$ cat config.mk
export PLATFORM = ihp-sg13g2
export DESIGN_NAME = serial_subtractor
export DESIGN_NICKNAME = d
export VERILOG_FILES = /design/src/rtl/serial_subtractor.sv
export SDC_FILE = /design/constraint.sdc
export NUM_CORES = 1
export LEC_CHECK = 0
export BUFFER_PORTS_ARGS = -buffer_cell sg13g2_buf_2
export CORE_ASPECT_RATIO = 1.5
export CORE_MARGIN = 25
export CORE_UTILIZATION = 30
export CTS_BUF_LIST = sg13g2_buf_16
export DETAILED_ROUTE_END_ITERATION = 10
export PLACE_DENSITY = 0.58
export SLEW_MARGIN = 20
export SYNTH_ARGS = -nofsm -noshare
export SYNTH_HDL_FRONTEND = slang
export SYNTH_SLANG_ARGS = --single-unit
export TNS_END_PERCENT = 5
$ cat constraint.sdc
create_clock -name clk -period 1 [get_ports clk]
set_input_delay 0.2 -clock clk [delete_from_list [all_inputs] [get_ports clk]]
set_output_delay 0.2 -clock clk [all_outputs]
set_load 0.02 [all_outputs]
$ cat src/rtl/serial_subtractor.sv
// Bit-serial subtractor: one operand bit per clock, LSB first, one borrow flip-flop.
// Define SERIAL_SUB_OVERFLOW_EN to add the signed Overflow output.
module serial_subtractor #(
  parameter int WIDTH = 8
) (
  input  logic             clk,
  input  logic             reset,
  input  logic             start,
  input  logic [WIDTH-1:0] A,
  input  logic [WIDTH-1:0] B,
  output logic             busy,
  output logic             done,
  output logic [WIDTH-1:0] Diff,
  output logic             Borrow_out
`ifdef SERIAL_SUB_OVERFLOW_EN
  ,
  output logic             Overflow
`endif
);

  localparam int CW = (WIDTH > 1) ? $clog2(WIDTH) : 1;

  typedef enum logic [1:0] {IDLE, RUN, DONE} state_t;

  state_t           state, state_next;
  logic [WIDTH-1:0] a_sh, b_sh, res_sh, res_next;
  logic [CW-1:0]    cnt;
  logic             borrow, diff_bit, borrow_next;
  logic             load, last_bit;
`ifdef SERIAL_SUB_OVERFLOW_EN
  logic             a_msb, b_msb;
`endif

  assign busy     = (state == RUN);
  assign done     = (state == DONE);
  assign load     = (state != RUN) && start;
  assign last_bit = (state == RUN) && (cnt == CW'(WIDTH - 1));

  assign diff_bit    = a_sh[0] ^ b_sh[0] ^ borrow;
  assign borrow_next = (~a_sh[0] & b_sh[0]) | (~(a_sh[0] ^ b_sh[0]) & borrow);

  // Result bits enter at the MSB so that after WIDTH shifts bit 0 sits at the LSB.
  always_comb begin
    res_next            = res_sh >> 1;
    res_next[WIDTH-1]   = diff_bit;
  end

  always_ff @(posedge clk) begin
    if (reset) state <= IDLE;
    else       state <= state_next;
  end

  always_comb begin
    state_next = state;
    case (state)
      IDLE:    if (start) state_next = RUN;
      RUN:     if (last_bit) state_next = DONE;
      DONE:    state_next = start ? RUN : IDLE;
      default: state_next = IDLE;
    endcase
  end

  always_ff @(posedge clk) begin
    if (reset) begin
      a_sh       <= '0;
      b_sh       <= '0;
      res_sh     <= '0;
      cnt        <= '0;
      borrow     <= 1'b0;
      Diff       <= '0;
      Borrow_out <= 1'b0;
`ifdef SERIAL_SUB_OVERFLOW_EN
      a_msb      <= 1'b0;
      b_msb      <= 1'b0;
      Overflow   <= 1'b0;
`endif
    end else if (load) begin
      a_sh   <= A;
      b_sh   <= B;
      res_sh <= '0;
      cnt    <= '0;
      borrow <= 1'b0;
`ifdef SERIAL_SUB_OVERFLOW_EN
      // Operand sign bits are shifted out during RUN, so keep them for the overflow test.
      a_msb  <= A[WIDTH-1];
      b_msb  <= B[WIDTH-1];
`endif
    end else if (state == RUN) begin
      a_sh   <= a_sh >> 1;
      b_sh   <= b_sh >> 1;
      res_sh <= res_next;
      borrow <= borrow_next;
      cnt    <= cnt + CW'(1);
      if (last_bit) begin
        Diff       <= res_next;
        Borrow_out <= borrow_next;
`ifdef SERIAL_SUB_OVERFLOW_EN
        Overflow   <= (a_msb != b_msb) && (diff_bit != a_msb);
`endif
      end
    end
  end

endmodule

$ cat ihp-sg13g2_excerpts/config.mk
# Some lines of ihp-sg13g2/config.mk
# The design's config.mk overrides what is set with ?=.
export DONT_USE_CELLS += \
sg13g2_lgcp_1 \
sg13g2_sighold \
sg13g2_slgcp_1 \
sg13g2_dfrbp_2
export CORE_MARGIN ?= 17.5
export PLACE_DENSITY ?= 0.65
export MIN_ROUTING_LAYER    ?= Metal2
export MAX_ROUTING_LAYER    ?= Metal5
$ cat ihp-sg13g2_excerpts/tech.lef
# Some lines of ihp-sg13g2/lef/sg13g2_tech.lef
LAYER Metal2
  TYPE ROUTING ;
  DIRECTION VERTICAL ;
  PITCH 0.48 ;
  WIDTH 0.20 ;
END Metal2
LAYER Metal3
  TYPE ROUTING ;
  DIRECTION HORIZONTAL ;
  PITCH 0.42 ;
  WIDTH 0.20 ;
END Metal3
LAYER Metal4
  TYPE ROUTING ;
  DIRECTION VERTICAL ;
  PITCH 0.48 ;
  WIDTH 0.20 ;
END Metal4
LAYER Metal5
  TYPE ROUTING ;
  DIRECTION HORIZONTAL ;
  PITCH 0.42 ;
  WIDTH 0.20 ;
END Metal5
# Some lines of ihp-sg13g2/lef/sg13g2_stdcell.lef
SITE CoreSite
  CLASS CORE ;
  SIZE 0.48 BY 3.78 ;
END CoreSite
$ cat ihp-sg13g2_excerpts/setRC.tcl
# Some lines of ihp-sg13g2/setRC.tcl
# Resistance in kohm and capacitance in pF, per um of wire. Final timing uses extracted values instead.
set_layer_rc -layer Metal2 -resistance 2.53519E-03 -capacitance 1.69121E-04
set_layer_rc -layer Metal3 -resistance 1.54329E-03 -capacitance 1.82832E-04
set_layer_rc -layer Metal4 -resistance 6.31424E-04 -capacitance 1.66454E-04
set_layer_rc -layer Metal5 -resistance 6.84051E-04 -capacitance 8.57431E-05
set_wire_rc -signal -resistance 2.07259E-03 -capacitance 1.73072E-04
set_wire_rc -clock -resistance 2.48603E-03 -capacitance 1.44812E-04
$ cat ihp-sg13g2_excerpts/cells.lib
/* An excerpt, not the whole library; the values are those that the flow read. It holds, for a
   selection of cell families, the type with the most instances after synthesis. Some cells of the
   worst setup path after layout are included. Some of that path's arcs have their delay table, in
   full. Other cells, attributes and tables are omitted. */
/* ihp-sg13g2/lib/sg13g2_stdcell_typ_1p20V_25C.lib */
library (sg13g2_stdcell_typ_1p20V_25C) {
  delay_model : table_lookup;
  capacitive_load_unit (1,pf);
  leakage_power_unit : "1pW";
  time_unit : "1ns";
  voltage_unit : "1V";
  nom_temperature : 25;
  nom_voltage : 1.2;
  operating_conditions (sg13g2_stdcell_typ_1p20V_25C) {
    process : 1;
    temperature : 25;
    voltage : 1.2;
  }
  lu_table_template (TIMING_DELAY_7x7ds1) {
    variable_1 : input_net_transition;
    variable_2 : total_output_net_capacitance;
  }
  cell (sg13g2_a21oi_1) {
    area : 9.072;
    cell_leakage_power : 114.477;
    pin (Y) {
      direction : "output";
      function : "!((A1*A2)+B1)";
    }
    pin (A1) {
      direction : "input";
      capacitance : 0.00301392;
    }
    pin (A2) {
      direction : "input";
      capacitance : 0.00304949;
    }
    pin (B1) {
      direction : "input";
      capacitance : 0.00287829;
    }
  }
  cell (sg13g2_buf_2) {
    area : 9.072;
    pin (X) {
      direction : "output";
      function : "A";
      timing () {
        related_pin : "A";
        timing_sense : positive_unate;
        timing_type : combinational;
        cell_rise (TIMING_DELAY_7x7ds1) {
          index_1 ("0.0186, 0.0966, 0.174, 0.3294, 0.6408, 1.263, 2.5074");
          index_2 ("0.001, 0.0468, 0.078, 0.1296, 0.216, 0.36, 0.6");
          values ( \
            "0.0560683, 0.126202, 0.169967, 0.241918, 0.362315, 0.562233, 0.895548", \
            "0.0935084, 0.164723, 0.20844, 0.280341, 0.400506, 0.601202, 0.934418", \
            "0.117733, 0.190429, 0.234213, 0.306203, 0.42641, 0.626761, 0.960431", \
            "0.152792, 0.229717, 0.272788, 0.344359, 0.46425, 0.664215, 0.997503", \
            "0.200937, 0.287749, 0.330368, 0.401223, 0.520785, 0.719891, 1.05289", \
            "0.26609, 0.368462, 0.411913, 0.48229, 0.601108, 0.800279, 1.13212", \
            "0.354724, 0.48041, 0.528316, 0.600564, 0.719995, 0.917843, 1.24889" \
          );
        }
      }
    }
    pin (A) {
      direction : "input";
      capacitance : 0.00261926;
    }
  }
  cell (sg13g2_dfrbpq_1) {
    area : 48.9888;
    cell_leakage_power : 510.516;
    pin (Q) {
      direction : "output";
      function : "IQ";
      timing () {
        related_pin : "CLK";
        timing_sense : non_unate;
        timing_type : rising_edge;
        cell_fall (TIMING_DELAY_7x7ds1) {
          index_1 ("0.0186, 0.0966, 0.174, 0.3294, 0.6408, 1.263, 2.5074");
          index_2 ("0.001, 0.0234, 0.039, 0.0648, 0.108, 0.18, 0.3");
          values ( \
            "0.154285, 0.209118, 0.243731, 0.300859, 0.396453, 0.555453, 0.820278", \
            "0.191894, 0.246853, 0.281603, 0.338701, 0.434144, 0.593605, 0.857955", \
            "0.217177, 0.272107, 0.306819, 0.363899, 0.459339, 0.618299, 0.883161", \
            "0.253708, 0.308658, 0.343414, 0.400468, 0.495945, 0.654813, 0.919667", \
            "0.304544, 0.359502, 0.394272, 0.451322, 0.546755, 0.705678, 0.97054", \
            "0.373717, 0.428682, 0.463415, 0.520528, 0.615938, 0.774976, 1.03977", \
            "0.460282, 0.51517, 0.549932, 0.607023, 0.702482, 0.861511, 1.12629" \
          );
        }
      }
    }
    pin (CLK) {
      direction : "input";
      capacitance : 0.00276968;
    }
    pin (D) {
      direction : "input";
      capacitance : 0.00141962;
    }
    pin (RESET_B) {
      direction : "input";
      capacitance : 0.00508666;
    }
    ff (IQ,IQN) {
      clear : "RESET_B'";
      clocked_on : "CLK";
      next_state : "D";
    }
  }
  cell (sg13g2_nand2_1) {
    area : 7.2576;
    cell_leakage_power : 81.2456;
    pin (Y) {
      direction : "output";
      function : "!(A*B)";
    }
    pin (A) {
      direction : "input";
      capacitance : 0.00288593;
    }
    pin (B) {
      direction : "input";
      capacitance : 0.00297812;
    }
  }
  cell (sg13g2_nor2_1) {
    area : 7.2576;
    cell_leakage_power : 82.9235;
    pin (Y) {
      direction : "output";
      function : "!(A+B)";
    }
    pin (A) {
      direction : "input";
      capacitance : 0.00304068;
    }
    pin (B) {
      direction : "input";
      capacitance : 0.00291906;
    }
  }
}
Cells and area after synthesis, for the excerpt's cell types:

Instances and area
* dfrbpq_1: number 38, area 1861.6 um^2
* nor2_1: number 35, area 254.0 um^2
* nand2_1: number 31, area 225.0 um^2
* a21oi_1: number 18, area 163.3 um^2
* buf_2: number 1, area 9.1 um^2
* types not in the excerpt (22): number 68, area 954.3 um^2
* all cells: number 191, area 3467.2 um^2

Slew, load and delay along the final worst setup path:

With extracted wires. A load is pins plus wire; the timer also models wire resistance, so a delay can differ from the table's value at that load.

* kind: register -> output
* launch clock arrival: 0.1603 ns

Arcs
* dfrbpq_1: timing arc CLK->Q, edge in and out rise->fall, input wire delay 0.0000 ns, input transition 0.0215 ns, fanout 2, load capacitance 0.0063 pF, arc delay 0.1685 ns, output arrival 0.3288 ns
* nand2b_2: timing arc A_N->Y, edge in and out fall->fall, input wire delay 0.0001 ns, input transition 0.0286 ns, fanout 2, load capacitance 0.0172 pF, arc delay 0.1258 ns, output arrival 0.4547 ns
* inv_4: timing arc A->Y, edge in and out fall->rise, input wire delay 0.0002 ns, input transition 0.0689 ns, fanout 8, load capacitance 0.0466 pF, arc delay 0.0679 ns, output arrival 0.5228 ns
* buf_8: timing arc A->X, edge in and out rise->rise, input wire delay 0.0006 ns, input transition 0.0618 ns, fanout 8, load capacitance 0.0400 pF, arc delay 0.0919 ns, output arrival 0.6153 ns
* buf_2: timing arc A->X, edge in and out rise->rise, input wire delay 0.0007 ns, input transition 0.0338 ns, fanout 1, load capacitance 0.0231 pF, arc delay 0.0972 ns, output arrival 0.7132 ns

* arrival time: 0.7135 ns
* data required time: 0.8000 ns
* path slack: 0.0865 ns

==> metrics.md <==
| Metric | Value |
|---|---|
| Outcome | complete, no violations |
| Ports placed on the boundary | 30 |
| Startpoint-to-endpoint class of the critical path | reg -> out |
| Total number of vias | 1370 |
| Total gr overflow | 0 |
| Sum of Metal4 wire segment lengths after detailed routing | 2 µm |
| Antenna violations before repair | 0 |
| Clock tree from TritonCTS | built |
| Number of cells on the worst hold path | 3 |
| Floorplan Core Area | 11170 µm² |
| Number of global-route vias before repair | 1468 |
| Average wire per cell in the routed design | 22.51 µm |
| R2R Path Start | state[1]$_SDFFE_PP0P_ |
| Top Layer Used | Metal4 |
| Largest net degree at the start of global routing | 9 |
| Antenna violation net count after detailed routing | 0 |
| Synth cell types | 27 |
| Worst-case clock buffer depth | 2 |
| Highest attainable clock frequency | 1095 MHz |
| DRC marker count from the first detailed-route iteration | 68 |
| Final core occ | 39.86% |
| End of the worst register-to-register path | res_sh[5]$_SDFFE_PP0P_ |
| Synth Cell Area | 3467 µm² |
| Clock net sink count | 38 |
| Area share of the largest cell type after synthesis | 53.69% |
| Final Slew Violations | 0 |
| Yosys top cell by area | dfrbpq_1 |
| Max-fanout violation count | 0 |
| Required time of the worst setup path | 0.80 ns |
| Post-route total power | 4.263 mW |
| Fraction of the cycle the final worst path needs | 91.35% |
| Cell depth of the worst flop-to-flop path | 5 |
| Sort of element at the end of the critical path | output pin |
| Final critical path time including I/O delays and setup | 0.9135 ns |
| Number of failing setup endpoints in the final timing report | 0 |
| Worst clock skew on the final layout | 0.001624 ns |
| Terminating pin of the worst hold path | a_sh[7]$_SDFFE_PP0P_ |
| Total leakage power | 439.8 nW |
| CTS Root Cell | buf_16 |
| Detailed-routing wirelength on Metal2 | 3856 µm |
| Via-per-instance ratio | 4.982 |
| Wire length on Metal3 | 2331 µm |
| Fraction of final layout cells with drive strength greater than 1 | 24.73% |
| Buffers on Ports | 29 |
| Library cell contributing the largest single delay on the critical path | dfrbpq_1 |
| Total die area | 25030 µm² |
| Final instance count without filler cells | 275 |
| Primary flip-flop cell chosen by synthesis mapping | dfrbpq_1 |
| Signed area change from the synthesized netlist to the final layout | 28.36% |
| Number of buffers added to fix hold violations after cts | 0 |
| Detailed-router iteration count before antenna repair | 4 |
| Global-route wire length before repair | 9727 µm |
| Number of register bits inferred by synthesis | 38 |
| Actual slew at the worst max-slew pin | 0.2302 ns |
| Instance count of the mapped netlist | 191 |
| Synthesized area per cell | 18.15 µm² |
| Leading cell types by count after synthesis | 38 x dfrbpq_1, 35 x nor2_1, 31 x nand2_1, 18 x a21oi_1, 15 x nor3_2 |
| Power density over the cells | 957.8 nW/µm² |
| Worst reg-to-reg setup slack | 0.11 ns |
| Worst hold path type | in -> reg |
| Number of DRC violations after detailed routing | 0 |
| Number of buffers added by the clock tree synthesis step | 9 |
| Initial Util | 31.05% |
| # rows | 34 |
| Worst stage delay on the critical path | 0.17 ns |
| H-tree depth | 3 |
| Proportion of synthesized chip area in sequential cells | 53.69% |
| Clock slew seen by the registers of the worst setup and hold paths | 0.02 ns |
| Number of diodes | 0 |
| Signal arrival time at the worst endpoint | 0.71 ns |
| Final Hold Viols | 0 |
| Number of tap cells added at floorplan | 0 |
| Insertion delay of the later-clocked pin in the worst-skew pair | 0.16 ns |
| Weighted congestion reported at the end of routability-driven placement | 0.4535 |
| Warnings from Yosys | 1 |
| Overall routing resource usage | 3.590% |
| Hpwl dp | 4758 µm |
| Final WL | 6190 µm |
| Max IR drop VDD | 5.842 mV |
| Dominant cells by area after synthesis | dfrbpq_1 54%, nor2_1 7.3%, mux2_1 7.3% |
| Sort of element at the start of the critical path | flop |
| Width of the die | 137.8 µm |
| # placed instances | 263 |
| Number of nets in the layout | 294 |
| Cell with the most instances after synthesis | dfrbpq_1 |
| RSZ-0062 raised after global routing | false |
| Crit-path max FO | 8 |
| Critical Path, Cell by Cell | nand2b_2 > inv_4 > buf_8 > buf_2 |
| Max-cap viol count | 0 |
| Chip height | 181.7 µm |
| Fin Setup TNS | 0 ns |
| # fillers | 721 |
| Worst rel slew slack | 90.82% |
| Worst Min Path Start | A[7] |
==> worst max path at each step <==
stage | start | endpoint | slack, ns | cells past startpoint
after floorplan | start | a_sh[2]$_SDFFE_PP0P_ | 0.21 | 4
after global placement | state[1]$_SDFFE_PP0P_ | b_sh[2]$_SDFFE_PP0P_ | 0.09 | 5
after detailed placement | state[1]$_SDFFE_PP0P_ | res_sh[5]$_SDFFE_PP0P_ | 0.08 | 4
after CTS | state[1]$_SDFFE_PP0P_ | res_sh[5]$_SDFFE_PP0P_ | 0.0004 | 5
after global routing | state[1]$_SDFFE_PP0P_ | busy | 0.02 | 4
final | state[1]$_SDFFE_PP0P_ | busy | 0.09 | 4
==> cells by family (layout without fill, tap and decap cells) <==
logic type                after synthesis  count (layout)  share of synthesized area [%]
and+or+nand+nor                        95              95                          24.80
DFF                                    38              38                          53.69
AOI/OAI and AO/OA                      22              22                          5.963
buffers and inverters                  16              63                          5.913
muxes                                  14              14                          7.326
xor gates and xnor gates                5               5                          2.093
other                                   1              38                         0.2093
==> critical path: cells and delay by family, from the launching register on <==
family,cells,cell delay [ns]
buf+inv,3,0.26
flops,1,0.17
simple gates,1,0.13
==> power breakdown <==
part | internal (mW) | switching (mW)
Combinational | 0.127 | 0.147
Sequential | 2.14 | 0.0254
Clock | 1.31 | 0.512
Total | 3.58 | 0.684
==> state kept, by name, summed over array words and instances, names as in the netlist <==
| register | flops |
|---|---|
| Borrow_out | 1 |
| Diff | 8 |
| a_sh | 8 |
| b_sh | 8 |
| borrow | 1 |
| cnt | 3 |
| res_sh | 7 |
| state | 2 |
==> cell type report <==
type | instances | area, µm² | area share, %
Clock buffer | 9 | 408.2 | 9.172
Multi-Input combinational cell | 136 | 1395 | 31.35
Clock inverter | 2 | 10.89 | 0.2446
Timing Repair Buffer | 49 | 477.2 | 10.72
Inverter | 3 | 21.77 | 0.4892
Tie cell | 38 | 275.8 | 6.196
Sequential cell | 38 | 1862 | 41.83
==> cell usage in the layout (no fill, tap or decap), types with 2 or more instances in the layout <==
cell type	instances
a22oi_1	2
dfrbpq_1	38
xor2_1	2
tiehi	38
nor2b_1	4
mux2_1	14
a21oi_1	18
buf_1	10
nand2_1	31
nor3_1	2
nor2_1	35
buf_8	2
xnor2_1	3
nor3_2	15
buf_16	9
nand3_1	2
buf_2	33
inv_1	4
buf_4	4
==> repair_timing <==
action,CTS,global route
setup buffers,1,0
endpoints found under the setup margin,1,20
gates resized for setup,2,4
pin swaps,0,1
==> routing by layer <==
layer / vias to the layer above / track usage [%]
Metal2: 582 / 10.08
Metal3: 2 / 4.889
Metal1: 786 / -
Metal5: - / 0
Metal4: 0 / 0
==> per-stage QoR <==
stage	worst slack [ns]	hold WS, ns	cell area (µm²)
final	0.08646	0.2338	4451
after global placement	0.09363	0.2894	3999
after CTS	0.0003756	0.2247	4433
after floorplan	0.2118	0.2733	3736
after detailed placement	0.08445	0.2920	3999
after global routing	0.01980	0.2282	4451
Note: power is estimated with default switching activity, not from simulation.
